## src/rtl/combat_referee.sv

```systemverilog
// Frame-synchronous duel referee: room exits, sword clashes and sword-to-body hits,
// with kill/clash/respawn timing, signed room index and match winner.
module combat_referee #(
    parameter int W            = 12,
    parameter int SCREEN_W     = 1024,
    parameter int EDGE         = 40,
    parameter int PLAYER_W     = 64,
    parameter int PLAYER_H     = 128,
    parameter int SWORD_LEN    = 32,
    parameter int HIT_OFS      = 24,
    parameter int HIT_DEPTH    = 40,
    parameter int CLASH_TOL    = 0,
    parameter int DEAD_FRAMES  = 60,
    parameter int CLASH_FRAMES = 8,
    parameter int ROOMS        = 3
) (
    input  logic         clk,
    input  logic         reset,
    input  logic         frame_tick,
    input  logic [W-1:0] xpos_playerL,
    input  logic [W-1:0] ypos_playerL,
    input  logic [W-1:0] xpos_playerR,
    input  logic [W-1:0] ypos_playerR,
    input  logic [W-1:0] xpos_sword_L,
    input  logic [W-1:0] ypos_sword_L,
    input  logic [W-1:0] xpos_sword_R,
    input  logic [W-1:0] ypos_sword_R,
    output logic         dead_L,
    output logic         dead_R,
    output logic         collision,
    output logic         pos_reset,
    output logic [3:0]   room,
    output logic [1:0]   winner,
    output logic         busy
);

    localparam logic [2:0] S_PLAY  = 3'd0;
    localparam logic [2:0] S_CLASH = 3'd1;
    localparam logic [2:0] S_KILL  = 3'd2;
    localparam logic [2:0] S_ROOM  = 3'd3;
    localparam logic [2:0] S_WIN   = 3'd4;

    localparam int GW = W + 2;
    localparam logic signed [GW-1:0] C_SW   = GW'(SCREEN_W);
    localparam logic signed [GW-1:0] C_EDGE = GW'(EDGE);
    localparam logic signed [GW-1:0] C_PW   = GW'(PLAYER_W);
    localparam logic signed [GW-1:0] C_PH   = GW'(PLAYER_H);
    localparam logic signed [GW-1:0] C_SL   = GW'(SWORD_LEN);
    localparam logic signed [GW-1:0] C_HO   = GW'(HIT_OFS);
    localparam logic signed [GW-1:0] C_HD   = GW'(HIT_DEPTH);
    localparam logic signed [GW-1:0] C_TOL  = GW'(CLASH_TOL);

    localparam int MAXF = (DEAD_FRAMES > CLASH_FRAMES) ? DEAD_FRAMES : CLASH_FRAMES;
    localparam int CW   = $clog2(MAXF + 2);

    localparam logic signed [3:0] RMAX = 4'(ROOMS);
    localparam logic signed [3:0] RMIN = -RMAX;

    logic [2:0]          state;
    logic [CW-1:0]       cnt;
    logic signed [3:0]   room_q;
    logic signed [3:0]   room_nx;

    logic signed [GW-1:0] xl, yl, xr, yr, xsl, ysl, xsr, ysr;
    logic signed [GW-1:0] clash_d;
    logic                 hit_l, hit_r, clash, exit_l, exit_r, exit_any;

    // Two guard bits keep inset/offset arithmetic from wrapping near x = 0.
    assign xl  = $signed({2'b00, xpos_playerL});
    assign yl  = $signed({2'b00, ypos_playerL});
    assign xr  = $signed({2'b00, xpos_playerR});
    assign yr  = $signed({2'b00, ypos_playerR});
    assign xsl = $signed({2'b00, xpos_sword_L});
    assign ysl = $signed({2'b00, ypos_sword_L});
    assign xsr = $signed({2'b00, xpos_sword_R});
    assign ysr = $signed({2'b00, ypos_sword_R});

    assign hit_l = (xsr > xl + C_PW - C_HO - C_HD) && (xsr <= xl + C_PW - C_HO) &&
                   (ysr > yl) && (ysr < yl + C_PH);
    assign hit_r = (xsl >= xr - C_HO) && (xsl < xr - C_HO + C_HD) &&
                   (ysl > yr) && (ysl < yr + C_PH);

    assign clash_d = xsr - (xsl + C_SL);
    assign clash   = (ysl == ysr) && (clash_d <= C_TOL) && (clash_d >= -C_TOL);

    assign exit_r   = (xr <= C_EDGE);
    assign exit_l   = (xl >= C_SW - C_EDGE - C_PW);
    assign exit_any = exit_r || exit_l;

    // Right-player exit takes priority; index saturates at the match-ending rooms.
    always_comb begin
        room_nx = room_q;
        if (exit_r) begin
            if (room_q != RMIN) room_nx = room_q - 4'sd1;
        end else if (exit_l) begin
            if (room_q != RMAX) room_nx = room_q + 4'sd1;
        end
    end

    always_ff @(posedge clk) begin
        if (reset) begin
            state     <= S_PLAY;
            cnt       <= '0;
            room_q    <= '0;
            winner    <= '0;
            dead_L    <= 1'b0;
            dead_R    <= 1'b0;
            collision <= 1'b0;
            pos_reset <= 1'b0;
        end else begin
            collision <= 1'b0;
            pos_reset <= 1'b0;
            case (state)
                S_PLAY: begin
                    if (frame_tick) begin
                        if (exit_any) begin
                            room_q    <= room_nx;
                            pos_reset <= 1'b1;
                            cnt       <= '0;
                            state     <= S_ROOM;
                        end else if (clash) begin
                            collision <= 1'b1;
                            cnt       <= CW'(CLASH_FRAMES);
                            state     <= S_CLASH;
                        end else if (hit_l || hit_r) begin
                            dead_L <= hit_l;
                            dead_R <= hit_r;
                            cnt    <= CW'(DEAD_FRAMES);
                            state  <= S_KILL;
                        end
                    end
                end
                S_CLASH: begin
                    if (frame_tick) begin
                        if (exit_any) begin
                            room_q    <= room_nx;
                            pos_reset <= 1'b1;
                            cnt       <= '0;
                            state     <= S_ROOM;
                        end else if (cnt <= CW'(1)) begin
                            cnt   <= '0;
                            state <= S_PLAY;
                        end else begin
                            cnt <= cnt - CW'(1);
                        end
                    end
                end
                S_KILL: begin
                    if (frame_tick) begin
                        if (cnt <= CW'(1)) begin
                            cnt       <= '0;
                            dead_L    <= 1'b0;
                            dead_R    <= 1'b0;
                            pos_reset <= 1'b1;
                            state     <= S_PLAY;
                        end else begin
                            cnt <= cnt - CW'(1);
                        end
                    end
                end
                S_ROOM: begin
                    if (room_q == RMIN) begin
                        winner <= 2'b10;
                        state  <= S_WIN;
                    end else if (room_q == RMAX) begin
                        winner <= 2'b01;
                        state  <= S_WIN;
                    end else begin
                        state <= S_PLAY;
                    end
                end
                S_WIN: begin
                    dead_L <= 1'b0;
                    dead_R <= 1'b0;
                end
                default: state <= S_PLAY;
            endcase
        end
    end

    assign room = room_q;
    assign busy = (state != S_PLAY);

endmodule

```

## config.mk

```make
export PLATFORM = asap7
export DESIGN_NAME = combat_referee
export DESIGN_NICKNAME = d
export VERILOG_FILES = /design/src/rtl/combat_referee.sv
export SDC_FILE = /design/constraint.sdc
export NUM_CORES = 1
export LEC_CHECK = 0
export BUFFER_PORTS_ARGS = -buffer_cell BUFx4_ASAP7_75t_R
export CORE_MARGIN = 1
export CORE_UTILIZATION = 40
export CORNER = TC
export CTS_CLUSTER_DIAMETER = 15
export DETAILED_ROUTE_END_ITERATION = 8
export PLACE_DENSITY = 0.69
export SYNTH_ARGS = -nofsm -noshare
export SYNTH_HDL_FRONTEND = slang
export SYNTH_SLANG_ARGS = --single-unit
```

## constraint.sdc

```tcl
# times in ps, capacitances in fF
create_clock -name clk -period 530 [get_ports clk]
set_clock_uncertainty 5 [all_clocks]
set_input_delay 53 -clock clk [delete_from_list [all_inputs] [get_ports clk]]
set_output_delay 53 -clock clk [all_outputs]
set_load 0.5 [all_outputs]
```

==> results.json, run 1 <==
{
  "syn2layout_area_growth_pct": 20.4,
  "fin_nets": 895,
  "timing.rr.start": "cnt[3]",
  "fin_util_pct": 48.8,
  "fin_crit_sh_pct": 99.2,
  "placementRows": 50,
  "grt_setup_unrepaired": "yes",
  "hold_path_depth": 2,
  "port_buffers": 109,
  "first_pass_iters": 3,
  "io_pins": 110,
  "fp.coreArea_um2": 184,
  "drv_cap": 0,
  "hold_end": "winner[1]",
  "die_x_um": 15.6,
  "netlist_top_cells_area": "XNOR2x2 (13%), DFFHQNx1 (7.4%), INVx1 (6.1%)",
  "worstMarginPinSlew_ps": 101,
  "layout-drive-gt1-share_pct": 46.8,
  "final-seq-area_um2": 5.54,
  "min_period_ps": 526,
  "multi_input_area_um2": 61.9,
  "synth_seq_cells": 19,
  "grt_usage_pct": 8.29,
  "start_util_pct": 40.5,
  "fillerInstances": 1019,
  "crit_arrival_ps": 569,
  "syn_avg_cell_area_um2": 0.110,
  "drtAntennaViolNets": 0,
  "drcViolationCount": 0,
  "synth-main-ff-cell": "DFFHQNx1",
  "status": "finished, final reports clean",
  "placed_area_um2": 88.4,
  "seq_area_frac_synth_pct": 7.45,
  "fin_area_um2": 89.6,
  "cp_num_buf_inv": 1,
  "layout_commonest_cell": "BUFx4",
  "cts_tree": "done",
  "timing.rr.end": "cnt[2]",
  "slew_viol_final": 0,
  "place.detailed.hpwl_mm": 1.51,
  "pre_cts_slack_ps": -76.5,
  "clock_latency_ps": 51,
  "worstPathRequired_ps": 574,
  "slew_headroom_pct": 68.4,
  "setup_viol": 0,
  "crit_type": "in2reg",
  "rrSetupSlack_ps": 220,
  "start_kind": "primary input",
  "crit_family": "compound AO/OA/AOI/OAI gates",
  "peakVddDrop_uv": 1010,
  "vias_per_cell": 7.35,
  "fp.dieH_um": 15.6,
  "synth_warnings": 1,
  "path_max_fanout": 4,
  "synth_fp_nets": 779,
  "hold_violations": 0,
  "antennaDiodeCount": 0,
  "num_vias": 6559,
  "end_kind": "register",
  "netlist_area_um2": 74.4,
  "synth_top_area_cell": "XNOR2x2",
  "setup_slack_ps": 4.03,
  "cts_buffers": 3,
  "cellLeakagePower_nw": 72.5,
  "hold_class": "in2reg",
  "min-delay-start": "reset",
  "cts_sinks": 19,
  "crit_chain": "BUFx12f > XOR2x2 > AND3x1 > AO211x2 > AO21x1 > NAND2x1 > MAJx2 > MAJx2 > FAx1 > OA21x2 > AND4x1 > NAND3x1 > OR4x1 > OR5x1 > OA21x2 > OA21x2 > OA211x2 > AO21x2",
  "htree_levels": 1,
  "max_stage_delay_ps": 51,
  "synth_cells": 677,
  "wl_per_cell_um": 1.92,
  "cts_buffer_depth": 2,
  "crit_slowest_cell": "OR5x1",
  "cts_root_buf": "BUFx4",
  "ctsHoldBuffers": 0,
  "layout_common_cells": "BUFx4 (108), INVx1 (104), XNOR2x2 (59)",
  "ys_async_sr_fraction_pct": 0,
  "powerDensity_nw_per_um2": 3080,
  "max_freq_ghz": 1.90,
  "grt_overflow_total": 0,
  "holdWs_ps": 23.0,
  "drtIter0Drc": 122,
  "ff2ff_path_depth": 7,
  "dieArea_um2": 245,
  "cpMostUsedCell": "OA21x2",
  "wirelength_mm": 1.72,
  "grt_pass1_wl_mm": 2.73,
  "grt_pass1_vias": 6069,
  "synth_cell_types": 47,
  "gp_congestion": 0.567,
  "clk_pin_slew_worst_paths_ps": 21,
  "grt_max_degree": 18,
  "yosysTopAreaCellShare_pct": 12.7
}
## worst register-to-register path: cells and delay by family (launching register included)
family          cells  stage delay [ps]
simple gates        2               86
flops               1               72
buf+inv             1               16
compound gates      4              130
## report_power, final
group / total (mW) / switching, mW / internal [mW]
Combinational: 0.199 / 0.0891 / 0.110
Sequential: 0.0519 / 0.00463 / 0.0473
Clock: 0.0248 / 0.0126 / 0.0121
Total: 0.276 / 0.106 / 0.169
## per-stage QoR
step | cells | setup TNS (ps) | total power [mW]
after floorplan | 677 | -377 | 0.205
after detailed placement | 886 | -688 | 0.251
after global placement | 886 | -623 | 0.250
after CTS | 892 | -0.322 | 0.276
after global routing | 892 | -23.4 | 0.286
final | 892 | 0 | 0.276
## Yosys cell counts, types with 17 or more instances
master and n:
AND2x2 35, AND3x1 26, AO21x1 48, AO22x1 22
BUFx2 17, DFFHQNx1 19, INVx1 104, NAND2x1 30
NOR2x1 26, OA211x2 28, OA21x2 33, OAI21x1 17
OR3x1 25, XNOR2x2 59
## how the worst max path moves through the flow
stage                    startpoint     end  slack, ps  cells after the start
detailed placement  xpos_sword_L[5]  cnt[1]        -77                     18
floorplan           xpos_sword_R[5]  cnt[1]        -49                     18
CTS                 xpos_sword_L[5]  cnt[1]       -0.3                     18
global placement    xpos_sword_L[5]  cnt[1]        -71                     18
finish              xpos_sword_L[5]  cnt[2]          4                     18
global route        xpos_sword_L[5]  cnt[2]         -7                     18
## metal layers
| layer | GRT usage [%] | up-vias | share of wire (%) | wire [µm] |
|---|---|---|---|---|
| M1 | - | 2643 | - | - |
| M2 | 17.9 | 3513 | 37 | 627 |
| M3 | 18.0 | 360 | 50 | 858 |
| M4 | 2.59 | 43 | 11 | 188 |
| M5 | 1.31 | 0 | 2.4 | 41 |
| M6 | 0 | 0 | 0 | 0 |
| M7 | 0 | - | 0 | 0 |
## state kept, by name (all words and copies together) (netlist names)
name,cells
winner,2
pos_reset,1
state,3
dead_R,1
collision,1
room,4
dead_L,1
cnt,6
## cells by family after synthesis
| group | synth area share, % |
|---|---|
| AOI/OAI and AO/OA | 37.0 |
| buffers and inverters | 9.58 |
| DFF | 7.45 |
| and+or+nand+nor | 25.3 |
| xor gates and xnor gates | 16.9 |
| adders and majority gates | 3.84 |
## layout make-up
class                      count  share of cell area, %
multi-input combinational    524                   69.1
timing repair buffer         140                   15.9
sequential                    19                   6.18
inverter                     105                   5.14
tap                          100                   3.26
clock buffer                   4                  0.423
## what timing repair did
item                                    4_1_cts  5_1_grt
resized for setup                             8        1
endpoints found under the setup margin        8        8
setup buffers                                 2        0
pin swaps                                     3        3
No activity file was read; power rests on OpenSTA's default activity.
==> run 2: changes to the inputs <==
--- a/config.mk
+++ b/config.mk
@@ -9,6 +9,7 @@
 export CORE_MARGIN = 1
 export CORE_UTILIZATION = 40
 export CORNER = TC
+export CTS_BUF_LIST = BUFx16f_ASAP7_75t_R
 export CTS_CLUSTER_DIAMETER = 15
 export DETAILED_ROUTE_END_ITERATION = 8
 export PLACE_DENSITY = 0.69
==> run 2 against run 1 <==
The run now ends with setup timing unresolved. Via count shrank 0.37%. Total power grew 12%. Count of clock-buffer cells in the layout down 1. Final area grew 0.80%. Critical endpoint unchanged. Largest cell class unchanged.
==> results.json, run 2 (synthesis results as in run 1) <==
{
  "powerDensity_nw_per_um2": 3410,
  "layout-drive-gt1-share_pct": 46.8,
  "setup_slack_ps": -14.8,
  "hold_class": "in2reg",
  "path_max_fanout": 4,
  "start_kind": "primary input",
  "cts_tree": "done",
  "drv_cap": 0,
  "grt_setup_unrepaired": "yes",
  "rrSetupSlack_ps": 220,
  "timing.rr.end": "cnt[2]",
  "ctsHoldBuffers": 0,
  "worstPathRequired_ps": 556,
  "gp_congestion": 0.567,
  "cp_num_buf_inv": 1,
  "clock_latency_ps": 36,
  "drcViolationCount": 0,
  "cts_buffer_depth": 2,
  "hold_path_depth": 2,
  "fin_util_pct": 49.2,
  "grt_max_degree": 18,
  "failed_checks": "setup timing",
  "ff2ff_path_depth": 7,
  "dieArea_um2": 245,
  "clk_pin_slew_worst_paths_ps": 10,
  "first_pass_iters": 4,
  "drtIter0Drc": 113,
  "crit_family": "compound AO/OA/AOI/OAI gates",
  "timing.rr.start": "cnt[3]",
  "cts_buffers": 3,
  "peakVddDrop_uv": 1300,
  "start_util_pct": 40.5,
  "io_pins": 110,
  "drtAntennaViolNets": 0,
  "worstMarginPinSlew_ps": 101,
  "wl_per_cell_um": 1.94,
  "grt_overflow_total": 0,
  "crit_slowest_cell": "OR5x1",
  "crit_chain": "BUFx12f > XOR2x2 > AND3x1 > AO211x2 > AO21x1 > NAND2x1 > MAJx2 > MAJx2 > FAx1 > OA21x2 > AND4x1 > NAND3x1 > OR4x1 > OR5x1 > OA21x2 > OA21x2 > OA211x2 > AO21x2",
  "fin_crit_sh_pct": 103,
  "hold_end": "winner[1]",
  "setup_viol": 7,
  "slew_viol_final": 0,
  "grt_pass1_wl_mm": 2.74,
  "num_vias": 6535,
  "fillerInstances": 1013,
  "holdWs_ps": 41.3,
  "layout_common_cells": "INVx1 (105), BUFx4 (105), XNOR2x2 (59)",
  "max_freq_ghz": 1.84,
  "port_buffers": 109,
  "cts_sinks": 19,
  "end_kind": "register",
  "cellLeakagePower_nw": 73.8,
  "grt_usage_pct": 8.34,
  "grt_pass1_vias": 6087,
  "htree_levels": 1,
  "syn2layout_area_growth_pct": 21.4,
  "crit_arrival_ps": 571,
  "multi_input_area_um2": 61.9,
  "pre_cts_slack_ps": -76.5,
  "placementRows": 50,
  "hold_violations": 0,
  "fin_area_um2": 90.3,
  "setup_tns_ps": -66.3,
  "placed_area_um2": 88.4,
  "place.detailed.hpwl_mm": 1.51,
  "final-seq-area_um2": 5.54,
  "slew_headroom_pct": 68.4,
  "wirelength_mm": 1.73,
  "fin_nets": 896,
  "cpMostUsedCell": "OA21x2",
  "antennaDiodeCount": 0,
  "die_x_um": 15.6,
  "regMostFlops": "cnt",
  "min_period_ps": 545,
  "vias_per_cell": 7.32,
  "fp.coreArea_um2": 184,
  "fp.dieH_um": 15.6,
  "largest_register_ffs": 6,
  "min-delay-start": "reset",
  "cts_root_buf": "BUFx16f",
  "crit_type": "in2reg",
  "max_stage_delay_ps": 51,
  "status": "finished with violations"
}
run 2: cell types whose count changed in the layout (fill, tap and decap cells not counted):
cell / previous run / this run
BUFx16f: 0 / 3
INVx1: 104 / 105
BUFx4: 108 / 105
BUFx3: 30 / 31
BUFx2: 1 / 0
run 2: what timing repair did:
| item | in CTS | in global routing |
|---|---|---|
| setup buffers | 2 | 1 |
| resized for setup | 8 | 1 |
| pin swaps | 8 | 5 |
| endpoints found under the setup margin | 10 | 10 |
run 2: worst max path at each step:
stage                    startpoint  endpoint  slack (ps)  cells after the start
floorplan           xpos_sword_R[5]    cnt[1]         -49                     18
global placement    xpos_sword_L[5]    cnt[1]         -71                     18
detailed placement  xpos_sword_L[5]    cnt[1]         -77                     18
CTS                 xpos_sword_L[5]    cnt[1]         -17                     18
global route        xpos_sword_L[5]    cnt[2]         -25                     18
finish              xpos_sword_L[5]    cnt[2]         -15                     18
run 2: area by class of cell:
type	instances	area share (%)
Inverter	105	5.10
Timing Repair Buffer	141	15.9
Sequential cell	19	6.14
Tap cell	100	3.23
Clock inverter	1	0.0484
Clock buffer	3	1.07
Multi-Input combinational cell	524	68.5
run 2: layer usage:
| metal | track usage, % | vias to the layer above | wire length (µm) |
|---|---|---|---|
| M1 | - | 2644 | - |
| M2 | 18.0 | 3527 | 649 |
| M3 | 18.1 | 319 | 864 |
| M4 | 2.51 | 45 | 171 |
| M5 | 1.41 | 0 | 42 |
| M6 | 0 | 0 | 0 |
| M7 | 0 | - | 0 |
run 2: metrics by stage:
| step | total power, mW | instances |
|---|---|---|
| 2_1_floorplan | 0.205 | 677 |
| 3_5_place_dp | 0.251 | 886 |
| 5_1_grt | 0.319 | 893 |
| 4_1_cts | 0.308 | 892 |
| 6_report | 0.308 | 893 |
| 3_3_place_gp | 0.250 | 886 |
run 2: power by group:
| part | total, mW | switching, mW | internal [mW] |
|---|---|---|---|
| registers | 0.0528 | 0.00465 | 0.0481 |
| logic | 0.200 | 0.0893 | 0.110 |
| clock network | 0.0556 | 0.0162 | 0.0395 |
| total | 0.308 | 0.110 | 0.198 |
run 2: worst register-to-register path, stage by stage (launching register included):
cell,delay [ps]
DFFHQNx1,68
AND5x1,57
INVx1,16
OA211x2,48
AND2x2,29
OA21x2,23
OA211x2,34
AO21x2,26
==> run 3: changes to the inputs <==
==> constraint.sdc (replaced) <==
# times in ps, capacitances in fF
create_clock -name clk -period 499 [get_ports clk]
set_clock_uncertainty 5 [all_clocks]
set_input_delay 49.9 -clock clk [delete_from_list [all_inputs] [get_ports clk]]
set_output_delay 49.9 -clock clk [all_outputs]
set_load 0.5 [all_outputs]
==> run 3 against run 2 <==
The flow still finishes with violations (setup timing). Final cell count increased by 1.1%. Critical endpoint unchanged. Sequential cell count unchanged. Total power increased by 6.8%.
==> results.json, run 3 (synthesis results as in run 1) <==
{
  "ctsHoldBuffers": 0,
  "setup_viol": 11,
  "setup_tns_ps": -376,
  "p_comb_share_pct": 64.9,
  "clk_pin_slew_worst_paths_ps": 10,
  "placementRows": 50,
  "dieArea_um2": 245,
  "grt_pass1_wl_mm": 2.76,
  "wirelength_mm": 1.71,
  "clock_latency_ps": 37,
  "drtAntennaViolNets": 0,
  "drtIter0Drc": 109,
  "wl_m3_um": 834,
  "wl_m4_um": 174,
  "path_max_fanout": 4,
  "slew_headroom_pct": 66.7,
  "cts_sinks": 19,
  "crit_arrival_ps": 572,
  "cellLeakagePower_nw": 74.9,
  "min_period_ps": 545,
  "powerDensity_nw_per_um2": 3610,
  "vias_per_cell": 7.27,
  "fp.coreArea_um2": 184,
  "grt_pass1_vias": 6139,
  "hold_class": "in2reg",
  "drcViolationCount": 0,
  "end_kind": "register",
  "syn2layout_area_growth_pct": 22.5,
  "pre_cts_slack_ps": -106,
  "rrSetupSlack_ps": 191,
  "antennaDiodeCount": 0,
  "setup_slack_ps": -45.9,
  "crit_chain": "BUFx12f > XOR2x2 > AND3x1 > AO211x2 > AO21x1 > NAND2x1 > MAJx2 > MAJx2 > FAx1 > OA21x2 > AND4x1 > NAND3x1 > OR4x1 > OR5x1 > OA21x2 > OA21x2 > OA211x2 > AO21x2",
  "fin_nets": 906,
  "regMostFlops": "cnt",
  "grt_overflow_total": 0,
  "cpMostUsedCell": "OA21x2",
  "fin_crit_sh_pct": 109,
  "wl_m2_um": 651,
  "cts_root_buf": "BUFx16f",
  "start_kind": "primary input",
  "place.detailed.hpwl_mm": 1.49,
  "max_stage_delay_ps": 52,
  "die_x_um": 15.6,
  "layout_common_cells": "INVx1 (105), BUFx4 (105), XNOR2x2 (59)",
  "num_vias": 6564,
  "failed_checks": "setup timing",
  "first_pass_iters": 5,
  "wl_per_cell_um": 1.89,
  "layout-drive-gt1-share_pct": 47.4,
  "dp_cells": 896,
  "io_pins": 110,
  "crit_type": "in2reg",
  "fp.dieH_um": 15.6,
  "slew_viol_final": 0,
  "seq_power_share_pct": 17.0,
  "htree_levels": 1,
  "cts_buffers": 3,
  "peakVddDrop_uv": 1780,
  "grt_max_degree": 18,
  "largest_register_ffs": 6,
  "crit_slowest_cell": "OR5x1",
  "worstMarginPinSlew_ps": 106,
  "worstPathRequired_ps": 526,
  "grt_usage_pct": 8.35,
  "max_freq_ghz": 1.84,
  "drv_cap": 0,
  "clock_power_share_pct": 18.0,
  "cts_tree": "done",
  "swShare_pct": 35.6,
  "p_int_mw": 0.212,
  "power.switching_mw": 0.117,
  "port_buffers": 109,
  "final_cells": 903,
  "start_util_pct": 40.5,
  "gp_congestion": 0.592,
  "hold_violations": 0,
  "status": "finished with violations",
  "cts_buffer_depth": 2,
  "grt_setup_unrepaired": "yes"
}
-- run 3: cell types whose count changed in the layout (fill, tap and decap cells not counted), sizes merged --
cell  before  now
BUF      144  154
-- run 3: cell type report --
class                           instances  area, µm²
Timing Repair Buffer                  151       15.1
Tap cell                              100       2.92
Clock inverter                          1     0.0437
Inverter                              105       4.61
Sequential cell                        19       5.54
Multi-Input combinational cell        524       61.9
Fill cell                            1003       92.6
Clock buffer                            3      0.962
-- run 3: what timing repair did --
action,CTS,global route
pin swaps,15,14
gates resized for setup,7,2
setup buffers,1,2
endpoints found under the setup margin,11,11
-- run 3: path summary, 6_finish.rpt --
check                                startpoint         to  cells after the start
worst min-delay path                      reset  winner[1]                      2
worst max-delay path            xpos_sword_L[5]     cnt[2]                     18
worst min register to register           dead_R     dead_R                      2
worst max register to register           cnt[3]     cnt[2]                      7
-- run 3: per-stage QoR --
step / utilization, % / area (µm²) / hold WS (ps) / power, mW
5_1_grt: 49.6 / 91.1 / 39.5 / 0.341
3_5_place_dp: 48.6 / 89.3 / 63.6 / 0.269
6_report: 49.6 / 91.1 / 38.0 / 0.329
2_1_floorplan: - / 74.8 / 61.3 / 0.217
4_1_cts: 49.3 / 90.6 / 37.9 / 0.329
3_3_place_gp: 48.6 / 89.3 / 64.5 / 0.268
-- run 3: power groups by stage --
stage	clock network, mW	registers [mW]	logic, mW
after CTS	0.0598	0.0561	0.213
after floorplan	0	0.0544	0.163
after detailed placement	0	0.0571	0.211
after global routing	0.0614	0.0564	0.223
after global placement	0	0.0570	0.211
final	0.0593	0.0560	0.213
-- run 3: worst max-delay path: cells and delay by family --
family	cells	cell delay, ps
adder cells (fa/ha/maj)	3	103
buffers and inverters	1	13
XOR/XNOR	1	37
AO/OA/AOI/OAI	7	189
AND/OR/NAND/NOR	6	176
-- run 3: metal layers --
metal	GRT usage, %	part of all wire [%]
M2	18.9	38
M3	17.4	49
M4	2.38	10
M5	1.62	2.6
M6	0	0
M7	0	0
